`src/rtl/cache_mem_responder.sv`:
```
// cache_mem_responder
//   Responder side of the cache control interface. Accepts word reads and
//   writes from the dcache and word reads from the icache. It forwards one
//   request at a time to a single-ported RAM, and the dcache has priority.
//   A completed word is signalled by dropping the owning requester's wait
//   line for exactly one cycle.
//
// Ports
//   CLK, RST              clock; synchronous active-high reset
//   iREN, iaddr           icache read request and word address
//   iwait, iload          icache wait (0 = done) and read data
//   dREN, dWEN            dcache read / write request (write wins)
//   daddr, dstore         dcache word address and write data
//   dwait, dload          dcache wait (0 = done) and read data
//   ramREN, ramWEN        RAM read / write strobes
//   ramaddr, ramstore     RAM address and write data
//   ramload, ramready     RAM read data and access-complete flag
//   busy                  high whenever the responder is not idle
module cache_mem_responder #(
    parameter int MIN_LAT = 2,
    parameter int ADDR_W  = 32
) (
    input  logic              CLK,
    input  logic              RST,
    input  logic              iREN,
    input  logic [ADDR_W-1:0] iaddr,
    output logic              iwait,
    output logic [31:0]       iload,
    input  logic              dREN,
    input  logic              dWEN,
    input  logic [ADDR_W-1:0] daddr,
    input  logic [31:0]       dstore,
    output logic              dwait,
    output logic [31:0]       dload,
    output logic              ramREN,
    output logic              ramWEN,
    output logic [ADDR_W-1:0] ramaddr,
    output logic [31:0]       ramstore,
    input  logic [31:0]       ramload,
    input  logic              ramready,
    output logic              busy
);

    localparam int CNT_W = $clog2(MIN_LAT + 1);

    typedef enum logic [1:0] {
        IDLE   = 2'd0,
        ACCESS = 2'd1,
        DONE   = 2'd2
    } state_t;

    typedef enum logic [1:0] {
        OWN_NONE = 2'd0,
        OWN_I    = 2'd1,
        OWN_D    = 2'd2
    } owner_t;

    state_t            state_q,   state_d;
    owner_t            owner_q,   owner_d;
    logic [ADDR_W-1:0] addr_q,    addr_d;
    logic              op_q,      op_d;      // 1 = write
    logic [31:0]       data_q,    data_d;
    logic [CNT_W-1:0]  lat_cnt_q, lat_cnt_d;
    logic [31:0]       load_q,    load_d;

    // Live view of whatever the current owner is presenting right now.
    logic              own_active;
    logic [ADDR_W-1:0] own_addr;
    logic              own_op;

    always_comb begin
        own_active = 1'b0;
        own_addr   = '0;
        own_op     = 1'b0;
        case (owner_q)
            OWN_D: begin
                own_active = dREN | dWEN;
                own_addr   = daddr;
                own_op     = dWEN;
            end
            OWN_I: begin
                own_active = iREN;
                own_addr   = iaddr;
                own_op     = 1'b0;
            end
            default: ;
        endcase
    end

    always_comb begin
        state_d   = state_q;
        owner_d   = owner_q;
        addr_d    = addr_q;
        op_d      = op_q;
        data_d    = data_q;
        lat_cnt_d = lat_cnt_q;
        load_d    = load_q;

        case (state_q)
            IDLE: begin
                lat_cnt_d = '0;
                load_d    = '0;
                owner_d   = OWN_NONE;
                if (dREN | dWEN) begin
                    owner_d = OWN_D;
                    addr_d  = daddr;
                    op_d    = dWEN;
                    data_d  = dstore;
                    state_d = ACCESS;
                end else if (iREN) begin
                    owner_d = OWN_I;
                    addr_d  = iaddr;
                    op_d    = 1'b0;
                    data_d  = '0;
                    state_d = ACCESS;
                end
            end
            ACCESS: begin
                if (!own_active) begin
                    // Owner gave up: abandon silently.
                    state_d = IDLE;
                    owner_d = OWN_NONE;
                end else if (own_addr != addr_q || own_op != op_q) begin
                    // Owner moved to a different access: start it over.
                    addr_d    = own_addr;
                    op_d      = own_op;
                    data_d    = (owner_q == OWN_D) ? dstore : '0;
                    lat_cnt_d = '0;
                end else begin
                    if (lat_cnt_q != CNT_W'(MIN_LAT))
                        lat_cnt_d = lat_cnt_q + 1'b1;
                    if (ramready && lat_cnt_q >= CNT_W'(MIN_LAT - 1)) begin
                        load_d  = op_q ? 32'h0 : ramload;
                        state_d = DONE;
                    end
                end
            end
            DONE: begin
                state_d = IDLE;
            end
            default: begin
                state_d = IDLE;
                owner_d = OWN_NONE;
            end
        endcase
    end

    always_ff @(posedge CLK) begin
        if (RST) begin
            state_q   <= IDLE;
            owner_q   <= OWN_NONE;
            addr_q    <= '0;
            op_q      <= 1'b0;
            data_q    <= '0;
            lat_cnt_q <= '0;
            load_q    <= '0;
        end else begin
            state_q   <= state_d;
            owner_q   <= owner_d;
            addr_q    <= addr_d;
            op_q      <= op_d;
            data_q    <= data_d;
            lat_cnt_q <= lat_cnt_d;
            load_q    <= load_d;
        end
    end

    // Outputs depend only on registered state, never on live inputs.
    always_comb begin
        iwait    = 1'b1;
        dwait    = 1'b1;
        iload    = '0;
        dload    = '0;
        ramREN   = 1'b0;
        ramWEN   = 1'b0;
        ramaddr  = '0;
        ramstore = '0;
        busy     = (state_q != IDLE);
        case (state_q)
            ACCESS: begin
                ramREN   = ~op_q;
                ramWEN   = op_q;
                ramaddr  = addr_q;
                ramstore = data_q;
            end
            DONE: begin
                if (owner_q == OWN_D) begin
                    dwait = 1'b0;
                    dload = load_q;
                end else if (owner_q == OWN_I) begin
                    iwait = 1'b0;
                    iload = load_q;
                end
            end
            default: ;
        endcase
    end

endmodule
```
`config.mk`:
```
export PLATFORM = asap7
export DESIGN_NAME = cache_mem_responder
export DESIGN_NICKNAME = d
export VERILOG_FILES = /design/src/rtl/cache_mem_responder.sv
export SDC_FILE = /design/constraint.sdc
export NUM_CORES = 1
export LEC_CHECK = 0
export ABC_CLOCK_PERIOD_IN_PS = 955
export BUFFER_PORTS_ARGS = -buffer_cell BUFx3_ASAP7_75t_R
export CORE_MARGIN = 1
export CORE_UTILIZATION = 42
export CORNER = BC
export CTS_BUF_LIST = BUFx8_ASAP7_75t_R BUFx16f_ASAP7_75t_R
export DETAILED_ROUTE_END_ITERATION = 16
export PLACE_DENSITY_LB_ADDON = 0.1
export SLEW_MARGIN = 0
export SYNTH_ARGS = -nofsm -noshare
export SYNTH_HDL_FRONTEND = slang
export SYNTH_SLANG_ARGS = --single-unit
```
`constraint.sdc`:
```
# times in ps, capacitances in fF
create_clock -name CLK -period 955 [get_ports CLK]
set_clock_uncertainty 20 [all_clocks]
set_input_delay 47.75 -clock CLK [delete_from_list [all_inputs] [get_ports CLK]]
set_output_delay 47.75 -clock CLK [all_outputs]
set_load 0.5 [all_outputs]
```
# Word level (Yosys, flattened, before mapping)
# Cells that the tools add are included.
dict set report word_totals {
  reg_bits 103
  input_bits 134
  output_inout_bits 133
  word_cells 90
}
dict set report classes {
  n_addsub 1
  magnitude_cmp 1
  eq_ne 16
  n_mux 52
  n_bitwise 3
  n_reduce_logical 10
}
# op n
set ops {}
lappend ops {{32-bit 2-to-1 mux} 20}
lappend ops {{32-bit one-hot mux with 2 select lines} 4}
lappend ops {{32-bit inequality test} 1}
lappend ops {{2-bit 2-to-1 mux} 10}
lappend ops {{1-bit 2-to-1 mux} 13}
lappend ops {{2-bit inequality test, second input constant} 6}
lappend ops {{3-bit inequality test, second input constant} 4}
lappend ops {{2-bit one-hot mux with 2 select lines} 2}
lappend ops {{4-bit AND reduction} 2}
lappend ops {{2-bit one-hot mux with 3 select lines} 1}
lappend ops {{3-bit AND reduction} 2}
lappend ops {{2-bit by 1-bit == test with 1-bit output, second input constant} 2}
lappend ops {{2-bit == test, second input constant} 2}
lappend ops {{1-bit one-hot mux with 2 select lines} 2}
lappend ops {{2-bit nonzero test} 2}
lappend ops {{2-bit by 1-bit adder with 2-bit output, second input constant} 1}
lappend ops {{2-bit by 1-bit >= comparator with 1-bit output, second input constant} 1}
lappend ops {{2-bit logical NOT} 1}
lappend ops {{1-bit NOT} 2}
lappend ops {{2-bit AND reduction} 1}
lappend ops {{1-bit logical AND} 1}
lappend ops {{1-bit logical OR} 1}
lappend ops {{1-bit inequality test} 1}
lappend ops {{1-bit OR} 1}

# Longest topological paths before layout
# Gate-level depths: netlist (run 1).
dict set report depth {
  ltp_word 7
  ltp_mapped 13
  depth_no_buf 8
}

# Worst setup path after synthesis (run 1)
# No wires, ideal clock.
dict set report synth_path {
  kind {reg-to-reg}
  from {register owner_q[0]}
  to {register addr_q[10]}
  setup_time_ps 15.0
  arrival_time_ps 282.3
  t_required_ps 920.0
  setup_slack_ps 637.7
  path_stages_with_launch 14
  path_cell_list {DFFHQNx1 BUFx6f INVx4 AND2x4 BUFx3 AO22x1 XNOR2x2 OR5x1 OR5x1 BUFx6f OAI21x1 BUFx4f BUFx3 AO21x2}
}
dict set report synth_between {
  elab_chain_cells 6
}
# item line_no
set synth_rtl {}
lappend synth_rtl {{from (decl)} 59} ;# owner_t owner_q, owner_d;
lappend synth_rtl {{from (signal assigned)} 159} ;# owner_q <= owner_d;
lappend synth_rtl {{2-bit by 1-bit == test with 1-bit output or 2-bit == test (tied branches)} 75} ;# case (owner_q)
lappend synth_rtl {{32-bit one-hot mux with 2 select lines or 1-bit 2-to-1 mux (tied branches)} 75}
lappend synth_rtl {{32-bit inequality test or 1-bit inequality test (tied branches)} 123} ;# end else if (own_addr != addr_q || own_op != op_q) begin
lappend synth_rtl {{1-bit logical OR} 123}
lappend synth_rtl {{2-bit inequality test (no line)} n/a}
lappend synth_rtl {{4-bit AND reduction (no line)} n/a}
lappend synth_rtl {{to (signal assigned)} 160} ;# addr_q <= addr_d;
lappend synth_rtl {{to (decl)} 60} ;# logic [ADDR_W-1:0] addr_q, addr_d;
# Parallel ways exist; a longest one is shown, timed or not. The select of a mux whose other input is x is not followed.
# A chain may end at the register's enable or synchronous reset.

# Worst setup path in the final report (run 1)
dict set report layout_path {
  from {register owner_q[0]}
  to {register addr_q[5]}
}
# Same word-level chain as after synthesis.

==> results of run 1 <==
==> power groups by stage <==
stage | combinational (W) | sequential [W] | clock, W
after global routing | 0.000146 | 0.000193 | 0.000120
after global placement | 0.000140 | 0.000198 | 0
after CTS | 0.000140 | 0.000192 | 0.000116
final | 0.000140 | 0.000192 | 0.000115
after floorplan | 0.000114 | 0.000194 | 0
after detailed placement | 0.000140 | 0.000198 | 0
==> per-layer routing <==
layer | up-vias | wire (µm)
M4 | 154 | 327
M5 | 0 | 167
M7 | - | 0
M1 | 3822 | -
M6 | 0 | 0
M3 | 731 | 1390
M2 | 5286 | 1260
==> registers in the layout (all words and copies together), names as in the netlist <==
name and count:
state_q 2, op_q 1, owner_q 2, data_q 32, addr_q 32, load_q 32
lat_cnt_q 2
==> stage by stage <==
stage               area (µm²)  setup slack [ps]  util (%)  hold WS (ps)
global route               131               264      50.9         0.925
floorplan                  111               638         -          24.8
CTS                        131               306      50.9          1.51
global placement           129               302      50.0          26.7
finish                     131               278      50.9          3.43
detailed placement         129               301      50.0          26.9
==> layout make-up <==
type | count | area share, %
multi-input combinational | 677 | 51.9
sequential | 103 | 22.9
timing repair buffer | 272 | 18.1
inverter | 78 | 2.69
tap | 118 | 2.62
clock buffer | 10 | 1.44
clock inverter | 4 | 0.411
==> critical path, delay by kind of cell, from the launching register on <==
kind | cells | cell delay (ps)
AO/OA/AOI/OAI | 3 | 169
XOR/XNOR | 1 | 25
buffers and inverters | 2 | 110
flip-flops | 1 | 110
AND/OR/NAND/NOR | 3 | 172
==> synth_stat cells (3+ instances only) <==
cell type    n
AND2x2      39
AND3x1     165
AND4x1      16
AO21x1      62
AO21x2      10
AO221x1      7
AO22x1      34
AO32x1      36
AOI21x1      3
BUFx2       86
BUFx3       12
BUFx6f      11
DFFHQNx1   103
INVx1       76
NAND2x1      9
NOR2x1     121
NOR3x1      10
OA211x2     93
OA21x2      13
OR2x2        3
OR3x1       12
OR4x1       18
OR5x1        7
XNOR2x2      9
==> cell families (layout without fill, tap and decap cells) <==
| kind of cell | after synthesis | after routing | synth area share, % |
|---|---|---|---|
| flip-flops | 103 | 103 | 27.1 |
| AO/OA/AOI/OAI | 264 | 264 | 26.8 |
| AND/OR/NAND/NOR | 404 | 404 | 33.3 |
| XOR/XNOR | 9 | 9 | 1.30 |
| buffers and inverters | 189 | 364 | 11.6 |
==> worst max path at each step <==
stage / from / end / slack [ps]
floorplan: owner_q[0] / addr_q[10] / 638
global placement: owner_q[0] / addr_q[5] / 302
detailed placement: owner_q[0] / addr_q[5] / 301
CTS: owner_q[0] / addr_q[3] / 306
global route: owner_q[0] / addr_q[2] / 264
finish: owner_q[0] / addr_q[5] / 278
==> qor.json, run 1 <==
{
  "multi_input_comb_area": {"value": 68.1, "unit": "µm²"},
  "grt_overflow_total": {"value": 0},
  "share_clk_of_total_power": {"value": 25.6, "unit": "%"},
  "cts_tree": {"value": "built"},
  "area.sequential": {"value": 30.0, "unit": "µm²"},
  "internal_pwr_total": {"value": 0.000306, "unit": "W"},
  "number_of_register_bits_inferred_by_synthesis": {"value": 103},
  "worst_setup_hold_path_clk_slew": {"value": 16, "unit": "ps"},
  "crit-reg2reg-launch": {"value": "owner_q[0]"},
  "avgRoutedWirePerCell": {"value": 2.49, "unit": "µm"},
  "grt_setup_unrepaired": {"value": "no"},
  "cp.required": {"value": 972, "unit": "ps"},
  "placeableCoreArea": {"value": 258, "unit": "µm²"},
  "maxCapViolations": {"value": 0},
  "reg2reg_depth": {"value": 9},
  "cpMaxStageDelayCell": {"value": "OAI21x1"},
  "vias_per_cell": {"value": 7.92},
  "path_cells": {"value": "INVx4, AND2x4, AO22x1, XNOR2x2, OR5x1, OR5x2, OAI21x1, BUFx3, AO21x2"},
  "worstSkewPairLatency": {"value": 44, "unit": "ps"},
  "gp_congestion": {"value": 0.561},
  "ctsHoldBuffers": {"value": 0},
  "syn_area_per_cell": {"value": 0.114, "unit": "µm²"},
  "worst_hold_path_type": {"value": "input port to flop"},
  "cts.repair_timing.setup_buffer_count": {"value": 0},
  "slew-limit-headroom": {"value": 21.1, "unit": "%"},
  "critPathArrivalTime": {"value": 694, "unit": "ps"},
  "placedCellCount": {"value": 1248},
  "start_kind": {"value": "flop"},
  "top_fanout_value_on_the_critical_path": {"value": 71},
  "total_leakage_power": {"value": 86.1, "unit": "nW"},
  "synth.net_count": {"value": 1103},
  "cts_made_buffers": {"value": 9},
  "hold_viol_final": {"value": 0},
  "synth-seq-area-share": {"value": 27.1, "unit": "%"},
  "insertedDiodeCount": {"value": 0},
  "die_width": {"value": 18.2, "unit": "µm"},
  "count_of_standard_cell_rows": {"value": 59},
  "postCtsResizedCells": {"value": 0},
  "setup_violations": {"value": 0},
  "areaGrowthSynthToFinish": {"value": 18.4, "unit": "%"},
  "start_util": {"value": 43.0, "unit": "%"},
  "r2r_setup_slack": {"value": 278, "unit": "ps"},
  "dr.pass1.iters": {"value": 4},
  "clock-sinks": {"value": 103},
  "vias": {"value": 9993},
  "status": {"value": "finished clean"},
  "switching_component_of_the_power": {"value": 0.000141, "unit": "W"},
  "min_from": {"value": "ramload[29]"},
  "final_period_minus_worst_setup_slack": {"value": 677, "unit": "ps"},
  "grt.m3_usage": {"value": 19.6, "unit": "%"},
  "drive_above_1_share": {"value": 40.6, "unit": "%"},
  "ir_drop": {"value": 1520, "unit": "µV"},
  "netlist.area_leader.share": {"value": 27.1, "unit": "%"},
  "slew_viol_final": {"value": 0},
  "mostFrequentLayoutCell": {"value": "BUFx3"},
  "holdPathEnd": {"value": "load_q[29]"},
  "remaining_drc_errors": {"value": 0},
  "filler_cell_count": {"value": 1472},
  "top_usage_layer": {"value": "M2"},
  "power-per-cell-area": {"value": 3400, "unit": "nW/µm²"},
  "p_seq_share": {"value": 43.0, "unit": "%"},
  "regToRegEndpoint": {"value": "addr_q[5]"},
  "synth.largest_area_cell": {"value": "DFFHQNx1"},
  "synthCells": {"value": 969},
  "max_slew.worst_pin.slew": {"value": 252, "unit": "ps"},
  "final_net_count": {"value": 1275},
  "clk_path_buf_depth": {"value": 2},
  "yosys-top-cells-area": {"value": "DFFHQNx1 (27%), AND3x1 (13%), OA211x2 (9.8%)"},
  "min_period_over_period": {"value": 70.9, "unit": "%"},
  "ctsRootBufferMaster": {"value": "BUFx8"},
  "setup_total_negative_slack": {"value": 0, "unit": "ps"},
  "grt_max_degree": {"value": 76},
  "grt.m4_usage": {"value": 3.73, "unit": "%"},
  "number_of_global_route_vias_before_repair": {"value": 8830},
  "dieArea": {"value": 333, "unit": "µm²"},
  "gr-usage-all-layers": {"value": 10.8, "unit": "%"},
  "hpwl": {"value": 2.17, "unit": "mm"},
  "final_antenna_net_count": {"value": 0},
  "combinationalPowerShare": {"value": 31.4, "unit": "%"},
  "prevailing_post_synth_register_cell": {"value": "DFFHQNx1"},
  "die_y": {"value": 18.2, "unit": "µm"},
  "power.share.switching": {"value": 31.6, "unit": "%"},
  "synth.distinct_cells": {"value": 34},
  "first_iter_violations": {"value": 263},
  "async_flop_share": {"value": 0, "unit": "%"},
  "critical_path.endpoint_type": {"value": "flop"},
  "synth_warnings": {"value": 1},
  "design.portCount": {"value": 267},
  "grt_util_m2": {"value": 26.1, "unit": "%"},
  "achievable_frequency": {"value": 1480, "unit": "MHz"},
  "worst_stage_delay_on_the_critical_path": {"value": 120, "unit": "ps"},
  "wire_length_of_the_first_global_routing_pass": {"value": 4.73, "unit": "mm"},
  "cts_max_level": {"value": 3},
  "post_synth_instance_area": {"value": 111, "unit": "µm²"},
  "criticalPathCategory": {"value": "flop to flop"},
  "post_layout_nonfiller_instances": {"value": 1262},
  "report.power.total": {"value": 0.000447, "unit": "W"},
  "route.final.wire_length": {"value": 3.15, "unit": "mm"},
  "layout.cells.most_common_list": {"value": "BUFx3 (272), AND3x1 (165), NOR2x1 (121), DFFHQNx1 (103), OA211x2 (93)"},
  "buffer_ports.inserted": {"value": 266},
  "whs_path_depth": {"value": 3}
}
(Power assumes the default switching activity.)
==> inputs of run 2 (changes only) <==
--- a/config.mk
+++ b/config.mk
@@ -5,7 +5,8 @@
 export SDC_FILE = /design/constraint.sdc
 export NUM_CORES = 1
 export LEC_CHECK = 0
-export ABC_CLOCK_PERIOD_IN_PS = 955
+export ABC_AREA = 1
+export ABC_CLOCK_PERIOD_IN_PS = 650
 export BUFFER_PORTS_ARGS = -buffer_cell BUFx3_ASAP7_75t_R
 export CORE_MARGIN = 1
 export CORE_UTILIZATION = 42
==> constraint.sdc (replaced) <==
# times in ps, capacitances in fF
create_clock -name CLK -period 650 [get_ports CLK]
set_clock_uncertainty 20 [all_clocks]
set_input_delay 32.5 -clock CLK [delete_from_list [all_inputs] [get_ports CLK]]
set_output_delay 32.5 -clock CLK [all_outputs]
set_load 0.5 [all_outputs]
==> run 2 against run 1 <==
Effect of this change: worst hold slack improved by 0.53 ps; core utilization barely moved; combinational power rose to 2.5 times the previous value; critical path type unchanged; critical endpoint is now addr_q[3]; largest power group is now combinational logic.
==> qor.json, run 2 <==
{
  "criticalPathCategory": {"value": "flop to flop"},
  "gp_congestion": {"value": 0.570},
  "worstSkewPairLatency": {"value": 45, "unit": "ps"},
  "avgRoutedWirePerCell": {"value": 2.26, "unit": "µm"},
  "critical_path.endpoint_type": {"value": "flop"},
  "die_width": {"value": 20.7, "unit": "µm"},
  "start_kind": {"value": "flop"},
  "count_of_standard_cell_rows": {"value": 68},
  "gr-usage-all-layers": {"value": 10.9, "unit": "%"},
  "prevailing_post_synth_register_cell": {"value": "DFFHQNx1"},
  "launch_point_of_the_worst_path": {"value": "owner_q[0]"},
  "netlist.area_leader.share": {"value": 20.5, "unit": "%"},
  "detailroute.wirelength.m4": {"value": 357, "unit": "µm"},
  "synth.net_count": {"value": 1458},
  "multi_input_comb_area": {"value": 99.1, "unit": "µm²"},
  "ctsRootBufferMaster": {"value": "BUFx8"},
  "syn_area_per_cell": {"value": 0.111, "unit": "µm²"},
  "max_slew.worst_pin.slew": {"value": 219, "unit": "ps"},
  "top_fanout_value_on_the_critical_path": {"value": 45},
  "drive_above_1_share": {"value": 28.4, "unit": "%"},
  "maxCapViolations": {"value": 0},
  "async_flop_share": {"value": 0, "unit": "%"},
  "grt_max_degree": {"value": 73},
  "wire_length_of_the_first_global_routing_pass": {"value": 5.98, "unit": "mm"},
  "grt_overflow_total": {"value": 0},
  "insertedDiodeCount": {"value": 0},
  "die_y": {"value": 20.7, "unit": "µm"},
  "min_period_over_period": {"value": 75.8, "unit": "%"},
  "reg2reg_depth": {"value": 14},
  "final_instance_area": {"value": 174, "unit": "µm²"},
  "filler_cell_count": {"value": 1989},
  "final_period_minus_worst_setup_slack": {"value": 493, "unit": "ps"},
  "cp.required": {"value": 663, "unit": "ps"},
  "synth.most_common_cell": {"value": "INVx1"},
  "number_of_global_route_vias_before_repair": {"value": 11100},
  "synth.cells.most_frequent": {"value": "INVx1 (187), NAND2x1 (180), NOR2x1 (156)"},
  "slew-limit-headroom": {"value": 31.5, "unit": "%"},
  "placeableCoreArea": {"value": 342, "unit": "µm²"},
  "critPathArrivalTime": {"value": 506, "unit": "ps"},
  "synth.distinct_cells": {"value": 32},
  "synth-seq-area-share": {"value": 20.5, "unit": "%"},
  "cts_tree": {"value": "built"},
  "dieArea": {"value": 427, "unit": "µm²"},
  "hpwl": {"value": 2.70, "unit": "mm"},
  "cts_made_buffers": {"value": 9},
  "dr.pass1.iters": {"value": 4},
  "power-per-cell-area": {"value": 4650, "unit": "nW/µm²"},
  "synth.largest_area_cell": {"value": "DFFHQNx1"},
  "final_antenna_net_count": {"value": 0},
  "synthCells": {"value": 1324},
  "ir_drop": {"value": 1580, "unit": "µV"},
  "route.final.wire_length": {"value": 3.90, "unit": "mm"},
  "areaGrowthSynthToFinish": {"value": 19.0, "unit": "%"},
  "status": {"value": "finished clean"},
  "number_of_register_bits_inferred_by_synthesis": {"value": 103},
  "whs_path_depth": {"value": 6},
  "start_util": {"value": 42.8, "unit": "%"},
  "yosys-top-cells-area": {"value": "DFFHQNx1 (21%), NAND2x1 (11%), OAI21x1 (10%)"},
  "remaining_drc_errors": {"value": 0},
  "clock-sinks": {"value": 103},
  "layout.cells.most_common_list": {"value": "BUFx3 (280), INVx1 (187), NAND2x1 (179), NOR2x1 (155), OAI21x1 (126)"},
  "worst_setup_hold_path_clk_slew": {"value": 22, "unit": "ps"},
  "vias": {"value": 11900},
  "clk_path_buf_depth": {"value": 2},
  "post_synth_instance_area": {"value": 146, "unit": "µm²"},
  "cts_max_level": {"value": 3},
  "setup_total_negative_slack": {"value": 0, "unit": "ps"},
  "final_net_count": {"value": 1715},
  "vias_per_cell": {"value": 6.91},
  "first_iter_violations": {"value": 140},
  "grt_setup_unrepaired": {"value": "no"},
  "worst_hold_path_type": {"value": "input port to flop"},
  "setup_violations": {"value": 0},
  "design.portCount": {"value": 267},
  "achievable_frequency": {"value": 2030, "unit": "MHz"},
  "post_dp_cell_area": {"value": 166, "unit": "µm²"},
  "buffer_ports.inserted": {"value": 266},
  "routed-wl-m3": {"value": 1.75, "unit": "mm"},
  "slew_viol_final": {"value": 0},
  "mostFrequentLayoutCell": {"value": "BUFx3"},
  "largest_registers": {"value": "addr_q: 32 flops, data_q: 32 flops, load_q: 32 flops"},
  "area.sequential": {"value": 30.0, "unit": "µm²"},
  "wl_m2": {"value": 1.63, "unit": "mm"},
  "hold_viol_final": {"value": 0},
  "min_from": {"value": "dstore[22]"},
  "crit-reg2reg-launch": {"value": "owner_q[0]"},
  "total_leakage_power": {"value": 112, "unit": "nW"},
  "synth_warnings": {"value": 1},
  "postCtsResizedCells": {"value": 0}
}
run 2: worst paths after layout:
| path | to | slack (ps) |
|---|---|---|
| worst max-delay path | addr_q[3] | 157 |
| worst min-delay path | data_q[22] | 4 |
| worst max register to register | addr_q[3] | 157 |
| worst min register to register | data_q[15] | 23 |
run 2: cell families after synthesis:
| group | after synthesis | synth area share, % |
|---|---|---|
| XOR/XNOR | 25 | 2.77 |
| AO/OA/AOI/OAI | 336 | 25.4 |
| buffers and inverters | 292 | 11.9 |
| AND/OR/NAND/NOR | 568 | 39.5 |
| flip-flops | 103 | 20.5 |
run 2: repair_timing:
action / in CTS / in global routing
hold endpoints to repair: 66 / 0
setup buffers: 0 / 0
hold buffers: 66 / 0
run 2: worst max-delay path, cell delays in order (launching register included):
cell and delay [ps]:
DFFHQNx1 88, BUFx3 45, NOR2x2 55, NAND2x1 38, NAND3x1 11, NAND2x1 15, NOR3x1 14, NAND2x1 13
NOR2x1 10, NAND3x1 21, NOR2x2 15, NOR2x2 40, BUFx6f 44, NAND2x1 13, AOI21x1 11
run 2: layout make-up:
type,instances,share of cell area [%]
multi-input combinational,929,56.9
sequential,103,17.2
timing repair buffer,349,17.1
tap,136,2.28
inverter,189,4.83
clock buffer,9,0.904
clock inverter,7,0.787
run 2: per-stage QoR:
| step | util, % | setup slack, ps | hold slack (ps) | power, W | instances |
|---|---|---|---|---|---|
| CTS | 50.9 | 162 | 3.85 | 0.000813 | 1722 |
| floorplan | - | 338 | 22.2 | 0.000571 | 1324 |
| finish | 50.9 | 157 | 3.96 | 0.000810 | 1722 |
| detailed placement | 48.7 | 169 | 23.1 | 0.000632 | 1640 |
| global placement | 48.7 | 175 | 22.8 | 0.000632 | 1640 |
| global route | 50.9 | 140 | 3.60 | 0.000835 | 1722 |
run 2: power breakdown:
part           switching, W  internal (W)  leakage [nW]  total (W)
Clock              0.000103     0.0000729          2.01   0.000176
Sequential        0.0000172      0.000265          16.8   0.000282
Combinational      0.000204      0.000147          92.8   0.000351
run 2: per-layer routing:
metal,GRT usage (%),up-vias,share of wire [%]
M3,20.8,717,45
M4,2.86,156,9.2
M2,26.7,6262,42
M6,0,0,0
M1,-,4756,-
M5,2.95,0,4.1
M7,0,-,0
==> inputs of run 3 (changes only) <==
--- a/config.mk
+++ b/config.mk
@@ -6,7 +6,7 @@
 export NUM_CORES = 1
 export LEC_CHECK = 0
 export ABC_AREA = 1
-export ABC_CLOCK_PERIOD_IN_PS = 650
+export ABC_CLOCK_PERIOD_IN_PS = 440
 export BUFFER_PORTS_ARGS = -buffer_cell BUFx3_ASAP7_75t_R
 export CORE_MARGIN = 1
 export CORE_UTILIZATION = 42
==> constraint.sdc (replaced) <==
# times in ps, capacitances in fF
create_clock -name CLK -period 440 [get_ports CLK]
set_clock_uncertainty 20 [all_clocks]
set_input_delay 22 -clock CLK [delete_from_list [all_inputs] [get_ports CLK]]
set_output_delay 22 -clock CLK [all_outputs]
set_load 0.5 [all_outputs]
==> run 3 against run 2 <==
Effect of this change: final area increased by 4.0%; first-iteration DRC count shrank 15%; via count increased by 5.1%; die area stayed put; critical path depth did not move; clock power grew 36%; routed wire length is 2.1% higher; core utilization up 2.0 points.
==> qor.json, run 3 (synthesis gave the netlist of run 2 again) <==
{
  "hold_viol_final": {"value": 0},
  "ir_drop": {"value": 2200, "unit": "µV"},
  "die_y": {"value": 20.7, "unit": "µm"},
  "power-per-cell-area": {"value": 6600, "unit": "nW/µm²"},
  "status": {"value": "finished clean"},
  "largest_registers": {"value": "addr_q: 32 flops, data_q: 32 flops, load_q: 32 flops"},
  "regToRegEndpoint": {"value": "data_q[1]"},
  "switching_component_of_the_power": {"value": 0.000472, "unit": "W"},
  "slew-limit-headroom": {"value": 48.4, "unit": "%"},
  "start_kind": {"value": "flop"},
  "setup_violations": {"value": 0},
  "maxCapViolations": {"value": 0},
  "clock-sinks": {"value": 103},
  "gp_congestion": {"value": 0.572},
  "buffer_ports.inserted": {"value": 266},
  "remaining_drc_errors": {"value": 0},
  "clk_path_buf_depth": {"value": 2},
  "postCtsResizedCells": {"value": 0},
  "cts_max_level": {"value": 3},
  "worst_setup_hold_path_clk_slew": {"value": 17, "unit": "ps"},
  "grt_setup_unrepaired": {"value": "no"},
  "placedCellCount": {"value": 1648},
  "placeableCoreArea": {"value": 342, "unit": "µm²"},
  "grt_overflow_total": {"value": 0},
  "final_period_minus_worst_setup_slack": {"value": 425, "unit": "ps"},
  "share_clk_of_total_power": {"value": 20.0, "unit": "%"},
  "power.share.switching": {"value": 39.5, "unit": "%"},
  "post_layout_nonfiller_instances": {"value": 1824},
  "first_iter_violations": {"value": 119},
  "top_fanout_value_on_the_critical_path": {"value": 20},
  "final_antenna_net_count": {"value": 0},
  "count_of_standard_cell_rows": {"value": 68},
  "setup_total_negative_slack": {"value": 0, "unit": "ps"},
  "mostFrequentLayoutCell": {"value": "BUFx3"},
  "worstSkewPairLatency": {"value": 45, "unit": "ps"},
  "achievable_frequency": {"value": 2350, "unit": "MHz"},
  "whs_path_depth": {"value": 6},
  "die_width": {"value": 20.7, "unit": "µm"},
  "p_seq_share": {"value": 34.6, "unit": "%"},
  "holdPathEnd": {"value": "addr_q[4]"},
  "layout.cells.most_common_list": {"value": "BUFx3 (284), INVx1 (188), NAND2x1 (179), BUFx2 (161), NOR2x1 (155)"},
  "dieArea": {"value": 427, "unit": "µm²"},
  "ctsRootBufferMaster": {"value": "BUFx8"},
  "slew_viol_final": {"value": 0},
  "vias": {"value": 12500},
  "wire_length_of_the_first_global_routing_pass": {"value": 6.10, "unit": "mm"},
  "critPathArrivalTime": {"value": 436, "unit": "ps"},
  "whs": {"value": 2.25, "unit": "ps"},
  "route.final.wire_length": {"value": 3.98, "unit": "mm"},
  "combinationalPowerShare": {"value": 45.4, "unit": "%"},
  "total_leakage_power": {"value": 117, "unit": "nW"},
  "crit-reg2reg-launch": {"value": "owner_q[0]"},
  "cp.required": {"value": 451, "unit": "ps"},
  "cts_made_buffers": {"value": 9},
  "design.portCount": {"value": 267},
  "avgRoutedWirePerCell": {"value": 2.18, "unit": "µm"},
  "worst_hold_path_type": {"value": "input port to flop"},
  "start_util": {"value": 42.8, "unit": "%"},
  "vias_per_cell": {"value": 6.85},
  "min_period_over_period": {"value": 96.7, "unit": "%"},
  "max_slew.worst_pin.slew": {"value": 165, "unit": "ps"},
  "reg2reg_depth": {"value": 14},
  "insertedDiodeCount": {"value": 0},
  "critical_path.endpoint_type": {"value": "flop"},
  "cts_tree": {"value": "built"},
  "areaGrowthSynthToFinish": {"value": 23.7, "unit": "%"},
  "r2r_setup_slack": {"value": 15, "unit": "ps"},
  "final_net_count": {"value": 1818},
  "hpwl": {"value": 2.73, "unit": "mm"},
  "dr.pass1.iters": {"value": 4},
  "number_of_global_route_vias_before_repair": {"value": 11900},
  "grt_max_degree": {"value": 71},
  "drive_above_1_share": {"value": 32.6, "unit": "%"},
  "internal_pwr_total": {"value": 0.000724, "unit": "W"},
  "criticalPathCategory": {"value": "flop to flop"},
  "filler_cell_count": {"value": 2004},
  "gr-usage-all-layers": {"value": 11.1, "unit": "%"},
  "min_from": {"value": "iaddr[4]"}
}
## run 3: final cells by class
cell class	instances	area [µm²]	area share (%)
multi-input cells	929	99.1	54.7
repair buffers	452	37.6	20.8
flip-flops and latches	103	30.0	16.6
inverters	189	8.41	4.64
well taps	136	3.97	2.19
clock buffers	9	1.57	0.869
clock inverters	6	0.481	0.266
## run 3: repair_timing
item,CTS,global route
setup endpoints to repair,0,0
setup buffers,0,0
hold endpoints to repair,93,1
hold buffers,160,1
## run 3: layer usage
metal / routed length, µm / global-route usage (%) / share of wire, % / up-vias
M3: 1880 / 22.4 / 47 / 685
M2: 1600 / 26.3 / 40 / 6699
M6: 0 / 0 / 0 / 0
M4: 329 / 2.12 / 8.3 / 150
M7: 0 / 0 / 0 / -
M5: 162 / 3.13 / 4.1 / 0
M1: - / - / - / 4962
## run 3: critical path, stage by stage, from the launching register on
cell and delay [ps]:
DFFHQNx1 56, BUFx3 44, NAND2x2 45, NOR2x1 16, NOR2x1 20, XOR2x2 31
NOR2x1 10, NAND2x1 9, NOR2x1 12, NAND3x1 21, NOR2x2 15, NOR2x2 33
BUFx3 39, NAND2x1 12, AOI21x1 10
## run 3: worst max path at each step
| stage | startpoint | endpoint | slack, ps | depth (start not counted) |
|---|---|---|---|---|
| 4_1_cts | owner_q[0] | data_q[14] | 21 | 15 |
| 5_1_grt | owner_q[0] | data_q[11] | 5 | 15 |
| 3_5_place_dp | owner_q[0] | data_q[14] | 26 | 15 |
| 6_report | owner_q[0] | data_q[1] | 15 | 14 |
| 3_3_place_gp | owner_q[0] | data_q[14] | 30 | 15 |
| 2_1_floorplan | owner_q[0] | addr_q[10] | 128 | 15 |
## run 3: power groups by stage
stage	registers (W)	logic, W	clock network (W)
CTS	0.000414	0.000543	0.000244
finish	0.000414	0.000543	0.000239
global placement	0.000426	0.000509	0
detailed placement	0.000426	0.000509	0
floorplan	0.000423	0.000420	0
global route	0.000415	0.000566	0.000251
## run 3: per-stage QoR
step / total power (W) / instance area, µm² / setup slack (ps) / util (%)
global placement: 0.000935 / 167 / 29.5 / 48.9
CTS: 0.00120 / 181 / 21.2 / 52.9
floorplan: 0.000843 / 146 / 128 / -
detailed placement: 0.000936 / 167 / 25.9 / 48.9
global route: 0.00123 / 181 / 4.61 / 53.0
finish: 0.00120 / 181 / 14.6 / 53.0
